<file path="src/rtl/series_arbiter.sv">
// series_arbiter: round-robin arbiter that lets N requesters share a single
// series datapath controller. It grants one requester at a time, issues a
// start pulse, waits for the datapath to go busy and come back, then returns
// the result with a one-cycle done pulse. A datapath that never goes busy
// ends the transaction after TMO cycles with err set.
module series_arbiter #(
    parameter int N   = 4,
    parameter int W   = 16,
    parameter int TMO = 4
) (
    input  logic           clk,
    input  logic           rst,
    input  logic [N-1:0]   req,
    input  logic [N*W-1:0] x_in,
    input  logic           dp_ready,
    input  logic [W-1:0]   dp_result,
    output logic           dp_start,
    output logic [W-1:0]   dp_x,
    output logic [N-1:0]   gnt,
    output logic [N-1:0]   done,
    output logic [W-1:0]   res,
    output logic           err
);

    localparam int LW = (N > 1) ? $clog2(N) : 1;
    localparam int CW = (TMO > 1) ? $clog2(TMO + 1) : 1;

    typedef enum logic [2:0] {
        IDLE      = 3'd0,
        GRANT     = 3'd1,
        WAIT_BUSY = 3'd2,
        WAIT_DONE = 3'd3,
        DELIVER   = 3'd4
    } state_t;

    state_t          state_q, state_d;
    logic [N-1:0]    gnt_q, gnt_d;
    logic [N-1:0]    done_q, done_d;
    logic            dp_start_q, dp_start_d;
    logic            err_q, err_d;
    logic [W-1:0]    dp_x_q, dp_x_d;
    logic [W-1:0]    res_q, res_d;
    logic [CW-1:0]   cnt_q, cnt_d;
    logic            tmo_q, tmo_d;
    logic [LW-1:0]   last_q, last_d;

    logic            found;
    logic [LW-1:0]   win;
    logic [LW-1:0]   cand_idx;
    logic [W-1:0]    win_x;
    int              cand;

    // Round-robin search: first request after the last winner, wrapping around.
    always_comb begin
        found    = 1'b0;
        win      = '0;
        cand     = 0;
        cand_idx = '0;
        for (int i = 1; i <= N; i++) begin
            cand     = (int'(last_q) + i) % N;
            cand_idx = LW'(cand);
            if (!found && req[cand_idx]) begin
                found = 1'b1;
                win   = cand_idx;
            end
        end
    end

    // Select the winner's operand slice from the packed operand bus.
    always_comb begin
        win_x = '0;
        for (int k = 0; k < N; k++) begin
            if (LW'(k) == win) begin
                win_x = x_in[k*W +: W];
            end
        end
    end

    // Next-state and next-output logic; all outputs are registered from here.
    always_comb begin
        state_d    = state_q;
        gnt_d      = gnt_q;
        done_d     = '0;
        dp_start_d = 1'b0;
        err_d      = 1'b0;
        dp_x_d     = dp_x_q;
        res_d      = res_q;
        cnt_d      = cnt_q;
        tmo_d      = tmo_q;
        last_d     = last_q;
        case (state_q)
            IDLE: begin
                if (dp_ready && found) begin
                    state_d    = GRANT;
                    gnt_d      = N'(1) << win;
                    dp_x_d     = win_x;
                    last_d     = win;
                    dp_start_d = 1'b1;
                end
            end
            GRANT: begin
                state_d = WAIT_BUSY;
            end
            WAIT_BUSY: begin
                if (!dp_ready) begin
                    state_d = WAIT_DONE;
                end else begin
                    cnt_d = cnt_q + CW'(1);
                    if (cnt_d == CW'(TMO)) begin
                        state_d = DELIVER;
                        tmo_d   = 1'b1;
                        done_d  = gnt_q;
                        res_d   = '0;
                        err_d   = 1'b1;
                    end
                end
            end
            WAIT_DONE: begin
                if (dp_ready) begin
                    state_d = DELIVER;
                    done_d  = gnt_q;
                    res_d   = dp_result;
                    err_d   = tmo_q;
                end
            end
            DELIVER: begin
                state_d = IDLE;
                gnt_d   = '0;
                cnt_d   = '0;
                tmo_d   = 1'b0;
            end
            default: begin
                state_d = IDLE;
                gnt_d   = '0;
                cnt_d   = '0;
                tmo_d   = 1'b0;
            end
        endcase
    end

    // State and output registers with synchronous active-low reset.
    always_ff @(posedge clk) begin
        if (!rst) begin
            state_q    <= IDLE;
            gnt_q      <= '0;
            done_q     <= '0;
            dp_start_q <= 1'b0;
            err_q      <= 1'b0;
            dp_x_q     <= '0;
            res_q      <= '0;
            cnt_q      <= '0;
            tmo_q      <= 1'b0;
            last_q     <= LW'(N - 1);
        end else begin
            state_q    <= state_d;
            gnt_q      <= gnt_d;
            done_q     <= done_d;
            dp_start_q <= dp_start_d;
            err_q      <= err_d;
            dp_x_q     <= dp_x_d;
            res_q      <= res_d;
            cnt_q      <= cnt_d;
            tmo_q      <= tmo_d;
            last_q     <= last_d;
        end
    end

    assign dp_start = dp_start_q;
    assign dp_x     = dp_x_q;
    assign gnt      = gnt_q;
    assign done     = done_q;
    assign res      = res_q;
    assign err      = err_q;

endmodule

</file>
<file path="config.mk">
export PLATFORM = asap7
export DESIGN_NAME = series_arbiter
export DESIGN_NICKNAME = d
export VERILOG_FILES = /design/src/rtl/series_arbiter.sv
export SDC_FILE = /design/constraint.sdc
export NUM_CORES = 1
export LEC_CHECK = 0
export BUFFER_PORTS_ARGS = -buffer_cell BUFx2_ASAP7_75t_R
export CAP_MARGIN = 20
export CORE_MARGIN = 1.5
export CORE_UTILIZATION = 50
export CORNER = TC
export DETAILED_ROUTE_END_ITERATION = 8
export PLACE_DENSITY = 0.82
export SETUP_SLACK_MARGIN = 2.0
export SLEW_MARGIN = 20
export SYNTH_ARGS = -nofsm -noshare
export SYNTH_HDL_FRONTEND = slang
export SYNTH_SLANG_ARGS = --single-unit
export TNS_END_PERCENT = 30
</file>
<file path="constraint.sdc">
# times in ps, capacitances in fF
create_clock -name clk -period 370 [get_ports clk]
set_clock_uncertainty 10 [all_clocks]
set_input_delay 18.5 -clock clk [delete_from_list [all_inputs] [get_ports clk]]
set_output_delay 18.5 -clock clk [all_outputs]
set_load 3 [all_outputs]
</file>
==> results of run 1 <==
==> metrics by stage <==
stage	power (mW)	cells
2_1_floorplan	0.299	328
6_report	0.437	569
3_5_place_dp	0.328	500
4_1_cts	0.434	564
5_1_grt	0.448	569
3_3_place_gp	0.327	500
==> cell type report <==
cell class / instances / area [um2] / area share, %
Inverter: 51 / 2.23 / 4.03
Tap cell: 64 / 1.87 / 3.37
Sequential cell: 51 / 14.9 / 26.9
Clock inverter: 1 / 0.0729 / 0.132
Timing Repair Buffer: 191 / 13.9 / 25.2
Multi-Input combinational cell: 205 / 21.5 / 38.9
Clock buffer: 6 / 0.802 / 1.45
==> layer usage <==
metal	vias to the layer above	part of all wire [%]
M1	1476	-
M2	1818	34
M3	332	44
M4	58	16
M5	0	6.4
M6	0	0
M7	-	0
==> cell usage in the layout (no fill, tap or decap), drive strengths merged <==
cell type,count
AND2,48
AND3,10
AO21,6
AO221,4
AO222,16
AO32,16
AOI21,4
BUF,197
DFFHQN,51
INV,52
NAND2,11
NAND3,1
NOR2,22
OA21,52
OA211,4
OAI21,2
OAI22,1
OR2,4
OR3,1
OR4,1
XNOR2,1
XOR2,1
==> critical path, stage by stage, from the launching register on <==
cell                  delay [ps]
DFFHQNx1_ASAP7_75t_R          85
AOI21x1_ASAP7_75t_R           30
AO221x2_ASAP7_75t_R           62
AO32x1_ASAP7_75t_R            45
AO222x2_ASAP7_75t_R           43
BUFx2_ASAP7_75t_R             21
OA21x2_ASAP7_75t_R            23
==> flip-flops by register name, summed over array words and instances (netlist names) <==
name and count:
res 16, cnt_q 3, gnt 4, err 1
dp_x 16, state_q 3, dp_start 1, last_q 2
done 4, tmo_q 1
==> final timing paths <==
path,from,to,slack [ps],cells past startpoint
setup / recovery,last_q[1]$_SDFFE_PN1P_,dp_x[13]$_SDFFE_PN0P_,51,6
hold / removal,dp_result[9],res[9]$_SDFFE_PN0P_,2,4
setup reg to reg,last_q[1]$_SDFFE_PN1P_,dp_x[13]$_SDFFE_PN0P_,51,6
hold reg to reg,tmo_q$_SDFFE_PN0P_,err$_SDFF_PN0_,38,1
==> cell families after synthesis <==
family | after synthesis | share of synthesized area [%]
buffers and inverters | 72 | 9.89
and+or+nand+nor | 98 | 21.7
xor gates and xnor gates | 2 | 0.794
DFF | 51 | 36.8
AOI/OAI and AO/OA | 105 | 30.8
==> report_power, final <==
group | leakage (nW) | switching (mW) | internal [mW]
clock | 1.13 | 0.0525 | 0.0418
combinational | 39.2 | 0.0711 | 0.0850
sequential | 11.3 | 0.00599 | 0.180
total | 51.7 | 0.130 | 0.307
==> timing repair <==
action / CTS / global route
setup buffers: 0 / 0
endpoints found under the hold margin: 34 / 5
endpoints found under the setup margin: 0 / 0
hold buffers: 57 / 5
==> metrics, run 1 <==
class of the worst hold path=input pin to flop; number of inserted diodes=0; result of the run=complete, no violations; top cell types by occurrence after synthesis=52 x OA21x2_ASAP7_75t_R, 51 x DFFHQNx1_ASAP7_75t_R, 51 x INVx1_ASAP7_75t_R; Routed WL per cell=1.90 um; Cell Rows=32; cell area after synthesis=roughly 40 um2; global-route congestion overflow total=0; sequential area share after synthesis=about 37%; dominant cells by area after synthesis=DFFHQNx1_ASAP7_75t_R 37%, OA21x2_ASAP7_75t_R 13%, AND2x2_ASAP7_75t_R 10%; number of vias after detailed routing=around 3,700; post-route standard cell area excluding fillers=roughly 55 um2; Synth Flop Type=DFFHQNx1_ASAP7_75t_R; M2 track demand over resource in global routing=a little under a fifth; Worst Path Max Fanout=17; post-cts sizing count=0; Routability Congestion=about 0.54; cell count after synthesis=roughly 330; cell with the most instances after synthesis=OA21x2_ASAP7_75t_R; final number of hold-violating endpoints=0; CTS tree=done; insertion delay to the later sink of the worst-skew pair=approximately 60 ps; kind of start point of the critical path=flop; most area-hungry cell type in the Yosys netlist=DFFHQNx1_ASAP7_75t_R; WHS=between 1.5 and 2 ps; number of synthesis warnings=1; Clk pin slew, worst setup/hold paths=47 ps; number of DRC violations after detailed routing=0; First-pass DRT Iterations=5; cell at the root of the clock tree=BUFx2_ASAP7_75t_R; final net count=approximately 600; # H-tree levels=2; initial core utilization=52.2%; Routed M3 length=about 480 um; power density cells=about 7900 nW/um2; required time of the critical path=roughly 420 ps; number of sinks handled by clock tree synthesis=between 50 and 60; placement-stage worst setup slack=74.3 ps; wire length of the first global-routing pass=around 1.7 mm; layout cell share with drive strength beyond 1=about two thirds; worst rel slew slack=a little under half; final core area utilization=a little under three quarters; data arrival time of the worst path=roughly 370 ps; post-detailed-route via-to-cell ratio=between 6 and 7; area growth from synthesis to layout=36.9%; Die Height=approximately 12 um; die boundary width=12.0 um; Net Count, Synth=415; TritonCTS buffer count=5; RSZ-0062 raised after global routing=no; vias in the first global route=3,590; M2 layer wirelength in the final routing=roughly 370 um; fraction of synthesis flops using an asynchronous set or reset pin=0%; setup ws final=around 51 ps; drt total wl=roughly 1.1 mm; share of Yosys cell area claimed by the top area cell type=between 30% and 40%; pin count of the biggest net entering global routing=between 40 and 50; total core area=77.4 um2; Max IR drop VDD=between 2000 and 3000 uV; count of antenna-violating nets left after detailed routing=0; count of different cell masters after synthesis=25; Seq cells post-synth=between 50 and 60; detailed router's first-iteration violation count=81; Fill cells=between 300 and 400; leakage power total=51.7 nW; M3 demand-to-capacity share in global routing=between 10% and 20%; count of port buffers added during placement=between 100 and 150; Fmax achieved=around 3100 MHz; total cell area at the placement stage=around 50 um2; M4 Usage GRT=roughly 4.8%; endpoint type of the worst setup path=flop; Max Buffers Root-to-Sink=2; Mean Syn Cell Area=~0.12 um2; category of the most critical setup path=flop to flop; max-cap violation count=0; final setup violation count=0; count of final max-slew check failures=0; Period Utilization, post-route=~86%; full die area=144 um2; post-route setup TNS=0 ps; routed wire length on M4=roughly 170 um; I/O pin cnt=approximately 130; layer with the highest usage=M2; Slew @ Worst Pin=roughly 170 ps; minimum clock period after layout=about 320 ps; final HPWL from detailed placement=between 700 and 800 um; aggregate global-route resource usage=roughly 9%
Note: power is estimated with default switching activity, not from simulation.
==> run 2, diff against run 1 <==
Settings changed: ABC_CLOCK_PERIOD_IN_PS set to 370, MAX_ROUTING_LAYER set to M5.
==> run 2 against run 1 <==
Against the previous run: critical path depth did not move; count of clock-buffer cells in the layout did not move; global-route usage up 2.2 points; setup slack better by 1.7 ps; first-iteration DRC count fell by 3.7%.
==> metrics, run 2 (synthesis results as in run 1) <==
TritonCTS buffer count=5; pin count of the biggest net entering global routing=44; final setup violation count=0; max-cap violation count=0; final number of hold-violating endpoints=0; Worst Path Max Fanout=17; critical path startpoint=last_q[1]$_SDFFE_PN1P_; final HPWL from detailed placement=roughly 770 um; total chip power=0.411 mW; M2 layer wirelength in the final routing=roughly 370 um; result of the run=complete, no violations; final std cells w/o fill=565; post-route standard cell area excluding fillers=between 50 and 60 um2; Cell Rows=32; drt total wl=1.05 mm; Routed M3 length=around 440 um; kind of cell adding the most delay to the critical path=compound AO/OA/AOI/OAI gates; Reg2Reg Launch Point=last_q[1]$_SDFFE_PN1P_; Post CTS Setup Buffer Count=0; CP Capture Point=dp_x[13]$_SDFFE_PN0P_; die boundary width=12.0 um; Die Height=between 10 and 15 um; number of inserted diodes=0; insertion delay to the later sink of the worst-skew pair=approximately 57 ps; count of final max-slew check failures=0; minimum clock period after layout=between 300 and 400 ps; Slew @ Worst Pin=165 ps; Reg2Reg Setup Slack=about 52 ps; Routability Congestion=roughly 0.6; category of the most critical setup path=flop to flop; leakage power total=between 50 and 60 nW; routed wire length on M4=roughly 150 um; I/O pin cnt=between 100 and 150; number of sinks handled by clock tree synthesis=51; number of vias after detailed routing=between 3,000 and 4,000; cell at the root of the clock tree=BUFx2_ASAP7_75t_R; Fmax achieved=~3100 MHz; post-detailed-route via-to-cell ratio=~6.4; cell count of the worst reg-to-reg path=6; CTS tree=done; Routed WL per cell=1.85 um; Period Utilization, post-route=a little under nine tenths; count of port buffers added during placement=around 130; Hold Buf Count CTS=50; number of DRC violations after detailed routing=0; # H-tree levels=2; RSZ-0062 raised after global routing=no; full die area=approximately 140 um2; detailed router's first-iteration violation count=78; kind of start point of the critical path=flop; area growth from synthesis to layout=35.3%; power density cells=7510 nW/um2; post-cts sizing count=0; most common cell after layout, fill and taps aside=BUFx2_ASAP7_75t_R; total core area=between 70 and 80 um2; number of buffers and inverters on the critical path=1; final net count=roughly 590; endpoint of the worst-slack reg-to-reg timing path=dp_x[13]$_SDFFE_PN0P_; First-pass DRT Iterations=4; Clk pin slew, worst setup/hold paths=roughly 45 ps; class of the worst hold path=input pin to flop; Max IR drop VDD=about 2400 uV; commonest cells after routing, fill and taps aside=191 x BUFx2_ASAP7_75t_R, 52 x OA21x2_ASAP7_75t_R, 51 x INVx1_ASAP7_75t_R, 51 x DFFHQNx1_ASAP7_75t_R, 48 x AND2x2_ASAP7_75t_R; cell breakdown of the critical path=AOI21x1 -> AO221x2 -> AO32x1 -> AO222x2 -> BUFx2 -> OA21x2; slowest cell on the critical path=DFFHQNx1_ASAP7_75t_R; WHS=roughly 1.8 ps; initial core utilization=~52%; post-route setup TNS=0 ps; global-route congestion overflow total=0; slowest stage delay, CP=about 85 ps; endpoint type of the worst setup path=flop; total instance count after detailed placement=500; vias in the first global route=3,463; Max Buffers Root-to-Sink=2; count of antenna-violating nets left after detailed routing=0; required time of the critical path=between 400 and 500 ps; depth of the critical timing path with buffers and inverters included=6; layout cell share with drive strength beyond 1=between 60% and 70%; worst rel slew slack=between 40% and 50%; wire length of the first global-routing pass=~1.6 mm; data arrival time of the worst path=between 300 and 400 ps; total cell area at the placement stage=49.9 um2; aggregate global-route resource usage=11.1%
[run 2: changes by cell type in the layout (fill, tap and decap cells not counted), sizes merged]
cell,before,now
BUF,197,192
INV,52,53
[run 2: worst min-delay path by stage]
stage | start | to | depth (start not counted)
2_1_floorplan | rst | last_q[1]$_SDFFE_PN1P_ | 2
3_3_place_gp | tmo_q$_SDFFE_PN0P_ | err$_SDFF_PN0_ | 1
3_5_place_dp | tmo_q$_SDFFE_PN0P_ | err$_SDFF_PN0_ | 1
4_1_cts | req[1] | gnt[0]$_SDFFE_PN0P_ | 4
5_1_grt | req[1] | gnt[0]$_SDFFE_PN0P_ | 4
6_report | req[1] | gnt[0]$_SDFFE_PN0P_ | 4
[run 2: final cells by class]
class                           count  area [um2]
Clock buffer                        6       0.437
Clock inverter                      2       0.146
Fill cell                         396        22.8
Inverter                           51        2.23
Multi-Input combinational cell    205        21.5
Sequential cell                    51        14.9
Tap cell                           64        1.87
Timing Repair Buffer              186        13.6
[run 2: report_power, final]
part | switching [mW] | internal [mW]
Sequential | 0.00604 | 0.180
Combinational | 0.0699 | 0.0843
Clock | 0.0516 | 0.0188
[run 2: worst min-delay path, cell delays in order]
cell and delay (ps):
BUFx2_ASAP7_75t_R 23, OAI22x1_ASAP7_75t_R 12, AO21x1_ASAP7_75t_R 19, AND2x2_ASAP7_75t_R 18
[run 2: per-stage QoR]
| stage | util, % | setup slack (ps) |
|---|---|---|
| final | 70.6 | 52.4 |
| after global routing | 70.6 | 47.0 |
| after CTS | 69.9 | 56.6 |
| after detailed placement | 64.5 | 76.4 |
| after global placement | 64.5 | 79.0 |
| after floorplan | - | 92.7 |
[run 2: layer usage]
| metal | vias to the layer above | track usage, % | part of all wire, % |
|---|---|---|---|
| M1 | 1467 | - | - |
| M2 | 1815 | 17.4 | 36 |
| M3 | 269 | 15.1 | 42 |
| M4 | 60 | 5.24 | 15 |
| M5 | 0 | 4.50 | 7.4 |
| M6 | 0 | - | 0 |
| M7 | - | - | 0 |
